===== src/rtl/mips_pkg.sv =====
// Shared definitions for the instruction fetch path: FSM states, field widths
// and the default reset vector.
package mips_pkg;

    typedef enum logic {
        FETCH = 1'b0,
        EXEC  = 1'b1
    } state_t;

    localparam int OPC_W  = 6;
    localparam int FUNC_W = 6;

    localparam logic [31:0] DEFAULT_RESET_PC = 32'h0000_0000;

endpackage


===== src/rtl/fetch_unit_next_pc.sv =====
// Combinational next-PC selection: jump-register, jump, taken branch or
// sequential, in that priority order.
module next_pc #(
    parameter int AW = 32
) (
    input  logic [AW-1:0] pc_plus4,
    input  logic [25:0]   imm26,
    input  logic [AW-1:0] jr_addr,
    input  logic          pcsrc,
    input  logic          pc1,
    input  logic          pc2,
    output logic [AW-1:0] npc
);

    logic [AW-1:0] jr_target;
    logic [AW-1:0] jump_target;
    logic [AW-1:0] branch_off;

    assign jr_target = jr_addr & ~AW'(3);

    // Jump keeps the upper nibble of pc_plus4 and replaces the low 28 bits.
    assign jump_target = (pc_plus4 & ~AW'(32'h0FFF_FFFF)) | AW'({imm26, 2'b00});

    assign branch_off = AW'($signed({imm26[15:0], 2'b00}));

    always_comb begin
        npc = pc_plus4;
        if (pc2) begin
            npc = jr_target;
        end else if (pc1) begin
            npc = jump_target;
        end else if (pcsrc) begin
            npc = pc_plus4 + branch_off;
        end
    end

endmodule


===== src/rtl/fetch_unit.sv =====
// Two-state instruction fetch unit: requests a word at pc, latches it, holds it
// for the datapath and then advances pc when execution completes.
module fetch_unit
    import mips_pkg::*;
#(
    parameter int            AW       = 32,
    parameter logic [AW-1:0] RESET_PC = AW'(DEFAULT_RESET_PC)
) (
    input  logic              clk,
    input  logic              rst,
    output logic              imem_req,
    output logic [AW-1:0]     imem_addr,
    input  logic              imem_ready,
    input  logic [31:0]       imem_rdata,
    output logic [31:0]       instr,
    output logic [OPC_W-1:0]  opc,
    output logic [FUNC_W-1:0] func,
    output logic              instr_valid,
    input  logic              exec_done,
    input  logic              pcsrc,
    input  logic              pc1,
    input  logic              pc2,
    input  logic [AW-1:0]     jr_addr,
    output logic [AW-1:0]     pc,
    output logic [AW-1:0]     pc_plus4
);

    state_t        state;
    logic [AW-1:0] npc;

    assign imem_req    = (state == FETCH);
    assign instr_valid = (state == EXEC);
    assign imem_addr   = pc;
    assign pc_plus4    = pc + AW'(4);
    assign opc         = instr[31:26];
    assign func        = instr[5:0];

    next_pc #(.AW(AW)) u_next_pc (
        .pc_plus4 (pc_plus4),
        .imm26    (instr[25:0]),
        .jr_addr  (jr_addr),
        .pcsrc    (pcsrc),
        .pc1      (pc1),
        .pc2      (pc2),
        .npc      (npc)
    );

    // Reset wins over everything, so a read completing in the reset cycle is dropped.
    always_ff @(posedge clk) begin
        if (rst) begin
            state <= FETCH;
            pc    <= RESET_PC;
            instr <= '0;
        end else begin
            case (state)
                FETCH: begin
                    if (imem_ready) begin
                        instr <= imem_rdata;
                        state <= EXEC;
                    end
                end
                EXEC: begin
                    if (exec_done) begin
                        pc    <= npc;
                        state <= FETCH;
                    end
                end
                default: state <= FETCH;
            endcase
        end
    end

endmodule

===== config.mk =====
export PLATFORM = ihp-sg13g2
export DESIGN_NAME = fetch_unit
export DESIGN_NICKNAME = d
export VERILOG_FILES = /design/src/rtl/mips_pkg.sv /design/src/rtl/fetch_unit_next_pc.sv /design/src/rtl/fetch_unit.sv
export SDC_FILE = /design/constraint.sdc
export NUM_CORES = 1
export LEC_CHECK = 0
export BUFFER_PORTS_ARGS = -buffer_cell sg13g2_buf_2
export CAP_MARGIN = 20
export CORE_ASPECT_RATIO = 0.75
export CORE_MARGIN = 17
export CORE_UTILIZATION = 55
export CTS_BUF_LIST = sg13g2_buf_16
export CTS_CLUSTER_DIAMETER = 60
export DETAILED_ROUTE_END_ITERATION = 8
export HOLD_SLACK_MARGIN = 0.03
export MAX_ROUTING_LAYER = Metal4
export PLACE_DENSITY = 0.91
export SETUP_SLACK_MARGIN = 0.15
export SLEW_MARGIN = 0
export SYNTH_ARGS = -nofsm -noshare
export SYNTH_HDL_FRONTEND = slang
export SYNTH_SLANG_ARGS = --single-unit

===== constraint.sdc =====
create_clock -name clk -period 4.1 [get_ports clk]
set_clock_uncertainty 0.15 [all_clocks]
set_input_delay 0.82 -clock clk [delete_from_list [all_inputs] [get_ports clk]]
set_output_delay 0.82 -clock clk [all_outputs]
set_load 0.01 [all_outputs]

==> results_dict.tcl, run 1 <==
set metrics [dict create \
    antenna_cells 0 \
    wl_per_cell_um 26.55 \
    layout_common_cells "buf_2 (206), nand2_1 (138), nor2_1 (97)" \
    cts.clk_slew.worst_paths_ns 0.02 \
    portBuffers 204 \
    drv_fanout 1 \
    final_nets 1260 \
    firstDrtPassIters 4 \
    worst_pin_slew_ns 0.4005 \
    initial_core_util_pct 57.42 \
    final_hold_viol_count 0 \
    max_freq_mhz 268.7 \
    crit_arrival_ns 2.75 \
    drt-total-wl_um 31550 \
    yosysUniqueCellTypes 40 \
    cp_max_fo 7 \
    required_ns 3.13 \
    status "complete, but fails checks" \
    timing_max_transition_violations_final 0 \
    power_per_cell_area_mw_per_mm2 146.3 \
    relSlewSlack_pct 84.03 \
    grt_pass1_vias 7342 \
    antenna_found_initial 0 \
    hold_path_startpoint "instr[30]" \
    timing.rr.start "imem_addr[5]" \
    drt_iter0_markers 667 \
    startpoint_type "register" \
    vias_per_cell 6.199 \
    place_area_mm2 0.01309 \
    htree_levels 4 \
    finalInstanceArea_mm2 0.01396 \
    period_needed_ns 3.722 \
    crit_buf_inv 4 \
    p_sw_share_pct 21.99 \
    clk_path_buf_depth 2 \
    dieArea_mm2 0.03223 \
    insertion_delay_ns 0.22 \
    drc 0 \
    hold_class "register to register" \
    hpwlAfterDp_um 25200 \
    cts_buffers 17 \
    intPower_uw 1592 \
    synth_area_per_cell_um2 12.32 \
    seq_area_frac_synth_pct 26.60 \
    maxCapViolations 0 \
    route.vias.total 7365 \
    yosys_warnings 1 \
    fin_crit_sh_pct 90.78 \
    ir_drop_uv 10850 \
    grtUsageTotal_pct 17.89 \
    rows 32 \
    die_height_um 159.8 \
    nWellTaps 0 \
    place_congestion 0.7550 \
    violations "fanout limit" \
    p_comb_share_pct 15.1 \
    power_frac_seq_pct 44.1 \
    layout.cells.non_filler 1188 \
    crit_type "register to output pin" \
    final_common_cell "buf_2" \
    leakagePower_uw 0.4684 \
    core_area_mm2 0.02021 \
    path_delay_family "simple AND/OR/NAND/NOR gates" \
    synth_area_mm2 0.01160 \
    area_growth_pct 20.33 \
    grt_max_degree 17 \
    synth-seq-cells 63 \
    clock-root-buffer "buf_16" \
    clock_sinks 63 \
    layout-drive-gt1-share_pct 20.29 \
    placedCellCount 1160 \
    holdBufCountCts 0 \
    utilization_pct 69.09 \
    grt_overflow 0 \
    crit_chain "nand4_1 -> buf_4 -> nor4_2 -> buf_2 -> nand3_1 -> nor2_2 -> and4_1 -> and4_2 -> and3_1 -> nand2_1 -> nor2_1 -> nand2_1 -> xnor2_1 -> inv_1 -> buf_2" \
    slowest_delay_ns 0.26 \
    ctsResizeCount 0 \
    total_power_uw 2042 \
    end_kind "output pin" \
    synth_flop_cell "dfrbpq_1" \
    cts_tree "done" \
    ant_nets 0 \
    grt_setup_unrepaired "false" \
    final.fill_count 1048 \
    p_clk_share_pct 40.8 \
    grt_pass1_wl_um 48860 \
    setup_viol 0 \
    syn_inst 942 \
    ios 213 \
    startpoint "imem_addr[5]" \
    tns_ns 0 \
    slowest_stage "and4_1" \
    die_w_um 201.7 \
    switchingPower_uw 449.1 \
]
logic make-up after synthesis:
group,after synthesis,synth area share [%]
AND/OR/NAND/NOR,424,32.03
AO/OA/AOI/OAI,205,17.39
buffers and inverters,183,14.75
flip-flops,63,26.60
XOR/XNOR,34,4.254
multiplexers,31,4.849
other,2,0.1251
per-stage QoR:
| stage | worst slack, ns | hold WS, ns |
|---|---|---|
| 2_1_floorplan | 0.9184 | 0.1607 |
| 5_1_grt | 0.1594 | 0.1830 |
| 3_5_place_dp | 0.2300 | 0.1546 |
| 4_1_cts | 0.2834 | 0.1609 |
| 6_report | 0.3782 | 0.1613 |
| 3_3_place_gp | 0.3721 | 0.1487 |
synthesized netlist by cell type (7+ instances only):
library cell | instances | area [µm²]
nand2_1 | 138 | 1002
or3_1 | 13 | 165.1
nor2_1 | 97 | 704.0
nand4_1 | 16 | 174.2
xor2_1 | 7 | 101.6
mux2_1 | 31 | 562.5
buf_4 | 10 | 145.2
a21oi_1 | 88 | 798.3
buf_1 | 97 | 704.0
nand3b_1 | 9 | 114.3
nand2b_1 | 9 | 81.65
and3_1 | 7 | 88.91
nor4_1 | 18 | 196.0
nand3_1 | 30 | 272.2
dfrbpq_1 | 63 | 3086
and2_1 | 15 | 136.1
xnor2_1 | 27 | 391.9
buf_8 | 19 | 448.2
o21ai_1 | 76 | 689.5
inv_1 | 47 | 255.8
nor3_1 | 43 | 390.1
a221oi_1 | 20 | 290.3
a22oi_1 | 16 | 173.6
worst paths after layout:
path	endpoint	slack, ns	depth (start not counted)
worst min-delay path	instr[30]	0.16	2
worst max-delay path	pc_plus4[31]	0.38	15
worst max register to register	imem_addr[31]	0.46	19
worst min register to register	instr[30]	0.16	2
worst register-to-register path, delay by kind of cell (launching register included):
kind	cells	stage delay [ns]
AND/OR/NAND/NOR	7	1.27
AO/OA/AOI/OAI	6	0.94
buffers and inverters	4	0.47
flip-flops	1	0.25
multiplexers	2	0.41
power groups by stage:
stage | clock (µW) | sequential (µW) | combinational, µW
finish | 834 | 900 | 308
global route | 868 | 903 | 338
floorplan | 0 | 902 | 202
CTS | 842 | 899 | 303
global placement | 0 | 903 | 292
detailed placement | 0 | 905 | 300
final cells by class:
cell class / instances / area [µm²] / area share, %
Multi-Input combinational cell: 694 / 6789 / 48.64
Sequential cell: 63 / 3086 / 22.11
Timing Repair Buffer: 294 / 2529 / 18.12
Clock buffer: 17 / 771.1 / 5.524
Tie cell: 69 / 500.8 / 3.587
Inverter: 50 / 277.6 / 1.989
Clock inverter: 1 / 5.443 / 0.03899
flip-flops by register name, indices dropped and copies added, names as in the netlist:
| register | flops |
|---|---|
| instr_valid | 1 |
| imem_addr | 30 |
| instr | 32 |
what timing repair did:
item,CTS,global route
endpoints found under the setup margin,3,8
pin swaps,1,3
setup buffers,2,8
endpoints found under the hold margin,0,0
metal layers:
layer | track usage (%) | vias up | wire, µm
Metal2 | 30.08 | 3299 | 14390
Metal5 | - | - | 0
Metal1 | - | 3644 | -
Metal3 | 22.11 | 422 | 15200
Metal4 | 0.1384 | 0 | 1955
Note: power is estimated with default switching activity, not from simulation.
==> run 2: changes to the inputs <==
clock period = 4.3 ns   (was 4.1 ns; I/O delays follow)
==> results_dict.tcl, run 2 (synthesized netlist as in run 1, its figures left out) <==
set metrics [dict create \
    hpwlAfterDp_um 25260 \
    drt-total-wl_um 31410 \
    max_freq_mhz 260.4 \
    cts_tree "done" \
    clock_sinks 63 \
    grt_pass1_wl_um 47980 \
    firstDrtPassIters 5 \
    crit_arrival_ns 2.83 \
    startpoint_type "register" \
    drt_iter0_markers 573 \
    htree_levels 4 \
    metal4_usage_pct 0.2353 \
    power_per_cell_area_mw_per_mm2 139.7 \
    initial_core_util_pct 57.42 \
    tns_ns 0 \
    drc 0 \
    ctsResizeCount 0 \
    hold_class "register to register" \
    antenna_cells 0 \
    grt_setup_unrepaired "false" \
    required_ns 3.29 \
    relSlewSlack_pct 83.53 \
    final_common_cell "buf_2" \
    status "complete, but fails checks" \
    ios 213 \
    leakagePower_uw 0.4740 \
    grt-busiest-layer "Metal2" \
    grt_pass1_vias 7211 \
    grt_max_degree 17 \
    rrSetupSlack_ns 0.61 \
    final_nets 1251 \
    wl_per_cell_um 26.64 \
    die_height_um 159.8 \
    fin_crit_sh_pct 89.31 \
    total_power_uw 1938 \
    final_hold_viol_count 0 \
    period_needed_ns 3.840 \
    placedCellCount 1156 \
    core_area_mm2 0.02021 \
    clock-root-buffer "buf_16" \
    regMostFlops "instr" \
    maxCapViolations 0 \
    crit_type "register to output pin" \
    area_growth_pct 19.58 \
    antenna_found_initial 0 \
    insertion_delay_ns 0.21 \
    largest_reg_flops 32 \
    die_w_um 201.7 \
    clk_path_buf_depth 2 \
    cts.clk_slew.worst_paths_ns 0.02 \
    dieArea_mm2 0.03223 \
    rows 32 \
    vias_per_cell 6.196 \
    portBuffers 204 \
    layout-drive-gt1-share_pct 20.19 \
    place_congestion 0.7574 \
    worst_pin_slew_ns 0.4130 \
    nWellTaps 0 \
    metal3_usage_pct 21.19 \
    layout.cells.non_filler 1179 \
    route.vias.total 7305 \
    final.fill_count 1053 \
    grtUsageTotal_pct 17.58 \
    drv_fanout 1 \
    layout_common_cells "buf_2 (206), nand2_1 (138), nor2_1 (97)" \
    metal2_usage_pct 30.18 \
    ant_nets 0 \
    timing_max_transition_violations_final 0 \
    violations "fanout limit" \
    setup_viol 0 \
    grt_overflow 0 \
    cts_buffers 17 \
    ir_drop_uv 8496 \
    end_kind "output pin" \
    cp_max_fo 7 \
]
run 2: area by class of cell:
| class | count | area (µm²) | area share, % |
|---|---|---|---|
| timing repair buffer | 285 | 2442 | 17.60 |
| sequential | 63 | 3086 | 22.25 |
| tie | 69 | 500.8 | 3.610 |
| clock inverter | 1 | 5.443 | 0.03924 |
| inverter | 50 | 277.6 | 2.001 |
| multi-input combinational | 694 | 6789 | 48.94 |
| clock buffer | 17 | 771.1 | 5.558 |
run 2: power breakdown:
group / internal [µW] / switching (µW)
clock: 569 / 218
sequential: 833 / 25.8
combinational: 115 / 176
run 2: what timing repair did:
item                       4_1_cts  5_1_grt
setup buffers                    0        5
setup endpoints to repair        0        4
hold buffers                     0        0
hold endpoints to repair         0        0
run 2: critical path: stages (launching register included):
cell	delay, ns
dfrbpq_1	0.25
nand4_1	0.20
buf_1	0.19
nor4_2	0.15
buf_2	0.14
nand3_1	0.17
nor2_2	0.21
and4_1	0.26
and4_2	0.24
and3_1	0.20
nand2_1	0.07
nor2_1	0.16
xnor2_1	0.23
buf_2	0.15
run 2: metal layers:
| layer | wire length [µm] | part of all wire, % | vias to the layer above |
|---|---|---|---|
| Metal1 | - | - | 3634 |
| Metal4 | 1898 | 6.0 | 0 |
| Metal5 | 0 | 0 | - |
| Metal3 | 14780 | 47 | 356 |
| Metal2 | 14730 | 47 | 3315 |
run 2: final timing paths:
kind,startpoint,to,cells past startpoint
max,imem_addr[5],pc_plus4[30],13
min,instr[31],instr[31],2
max reg2reg,imem_addr[5],imem_addr[31],17
min reg2reg,instr[31],instr[31],2
run 2: through the flow:
step                      utilization (%)  hold slack (ns)  worst slack [ns]  cell area, µm²
after floorplan                         -           0.1607             1.078           12090
after global placement              64.62           0.1479            0.6876           13060
after detailed placement            64.62           0.1547            0.5848           13060
after CTS                           68.46           0.1611            0.4024           13830
after global routing                68.66           0.1849            0.2389           13870
final                               68.66           0.1625            0.4596           13870
==> run 3: changes to the inputs <==
CELL_PAD_IN_SITES_DETAIL_PLACEMENT = 1   (was not set)
CELL_PAD_IN_SITES_GLOBAL_PLACEMENT = 2   (was not set)
CORE_UTILIZATION = 34   (was 55)
PLACE_DENSITY = 0.95   (was 0.91)
==> results_dict.tcl, run 3 (synthesized netlist as in run 1, its figures left out) <==
set metrics [dict create \
    power_frac_seq_pct 43.9 \
    p_sw_share_pct 22.31 \
    slowest_stage "dfrbpq_1" \
    antenna_cells 0 \
    nWellTaps 0 \
    tns_ns 0 \
    startpoint_type "register" \
    final.fill_count 2538 \
    clock-root-buffer "buf_16" \
    drt-metal2-wl_um 16760 \
    route.vias.total 6961 \
    wl_metal3_um 18070 \
    slowest_delay_ns 0.27 \
    leakagePower_uw 1.135 \
    cts_buffers 17 \
    grt_max_degree 17 \
    p_comb_share_pct 15.1 \
    ir_drop_uv 2050 \
    final_common_cell "buf_2" \
    crit_type "register to output pin" \
    status "complete, but fails checks" \
    maxCapViolations 0 \
    hold_class "register to register" \
    relSlewSlack_pct 83.34 \
    largest_reg_flops 32 \
    timing_max_transition_violations_final 0 \
    insertion_delay_ns 0.21 \
    grtUsageTotal_pct 13.39 \
    area_growth_pct 19.78 \
    crit_chain "nand4_1 -> buf_1 -> nor4_2 -> buf_8 -> nand3_1 -> nor2_2 -> and4_1 -> and4_2 -> and3_1 -> nand2_1 -> nor2_1 -> nand2_1 -> xnor2_1 -> inv_1 -> buf_2" \
    antenna_found_initial 0 \
    initial_core_util_pct 35.20 \
    cp_max_fo 8 \
    cts.clk_slew.worst_paths_ns 0.02 \
    dp_slack_ns 0.5007 \
    final_hold_viol_count 0 \
    metal4_length_um 419 \
    layout_common_cells "buf_2 (206), nand2_1 (138), nor2_1 (97)" \
    p_clk_share_pct 41.0 \
    drc 0 \
    core_area_mm2 0.03295 \
    end_kind "output pin" \
    rows 41 \
    required_ns 3.29 \
    dieArea_mm2 0.04797 \
    drv_fanout 1 \
    worst_pin_slew_ns 0.4177 \
    portBuffers 204 \
    grt_pass1_vias 7423 \
    place_congestion 0.7454 \
    drt_iter0_markers 301 \
    regMostFlops "instr" \
    die_w_um 247.3 \
    period_needed_ns 3.872 \
    drt-total-wl_um 35250 \
    hpwlAfterDp_um 29300 \
    grt_setup_unrepaired "false" \
    die_height_um 194.0 \
    fin_crit_sh_pct 90.04 \
    ctsResizeCount 0 \
    max_freq_mhz 258.3 \
    final_nets 1252 \
    wl_per_cell_um 29.87 \
    violations "fanout limit" \
    setup_viol 0 \
    grt_overflow 0 \
    grt_pass1_wl_um 52730 \
    holdBufCountCts 0 \
    crit_arrival_ns 2.86 \
    ant_nets 0 \
    power_per_cell_area_mw_per_mm2 140.7 \
    clock_sinks 63 \
    crit_path_frequent_cell "nand2_1" \
    switchingPower_uw 436.3 \
    clk_path_buf_depth 2 \
    layout_setup_ws_ns 0.4285 \
    vias_per_cell 5.899 \
    firstDrtPassIters 4 \
    cts_tree "done" \
    layout-drive-gt1-share_pct 20.25 \
    intPower_uw 1518 \
    ios 213 \
    cts_setup_buffers 0 \
    htree_levels 4 \
]
run 3: cell count changes in the layout (fill, tap and decap cells not counted):
| cell | previous run | this run |
|---|---|---|
| buf_8 | 0 | 1 |
run 3: critical path: cells and delay by family (launching register included):
family / cells / cell delay (ns)
AND/OR/NAND/NOR: 10 / 1.76
buffers and inverters: 4 / 0.47
flip-flops: 1 / 0.27
XOR/XNOR: 1 / 0.13
run 3: path summary, 6_finish.rpt:
path	depth (start not counted)	endpoint	slack [ns]	start
setup / recovery	15	pc_plus4[31]	0.43	imem_addr[2]
hold / removal	2	instr[31]	0.16	instr[31]
setup reg to reg	17	imem_addr[31]	0.63	imem_addr[2]
hold reg to reg	2	instr[31]	0.16	instr[31]
run 3: per-layer routing:
layer   vias up  part of all wire, %  global-route usage (%)
Metal1     3627                    -                       -
Metal3       82                   51                   17.81
Metal4        0                  1.2                       0
Metal2     3252                   48                   20.94
Metal5        -                    0                       -
run 3: per-stage QoR:
step                power (µW)  hold WS (ns)  area (µm²)  instances  utilization (%)
floorplan                 1052        0.1607       12090       1009                -
global placement          1152        0.1506       13070       1158            39.66
detailed placement        1160        0.1569       13070       1158            39.66
CTS                       1970        0.1637       13850       1176            42.02
global route              2032        0.1836       13900       1180            42.17
finish                    1956        0.1606       13900       1180            42.17
run 3: layout make-up:
| cell class | count | area, µm² | area share (%) |
|---|---|---|---|
| sequential | 63 | 3086 | 22.21 |
| inverter | 50 | 277.6 | 1.998 |
| timing repair buffer | 286 | 2466 | 17.74 |
| clock inverter | 1 | 5.443 | 0.03917 |
| clock buffer | 17 | 771.1 | 5.549 |
| tie | 69 | 500.8 | 3.604 |
| multi-input combinational | 694 | 6789 | 48.86 |
run 3: power groups by stage:
| stage | combinational [µW] | sequential (µW) | clock, µW |
|---|---|---|---|
| after detailed placement | 294 | 865 | 0 |
| final | 296 | 859 | 801 |
| after CTS | 296 | 859 | 815 |
| after floorplan | 192 | 860 | 0 |
| after global placement | 288 | 864 | 0 |
| after global routing | 329 | 863 | 840 |
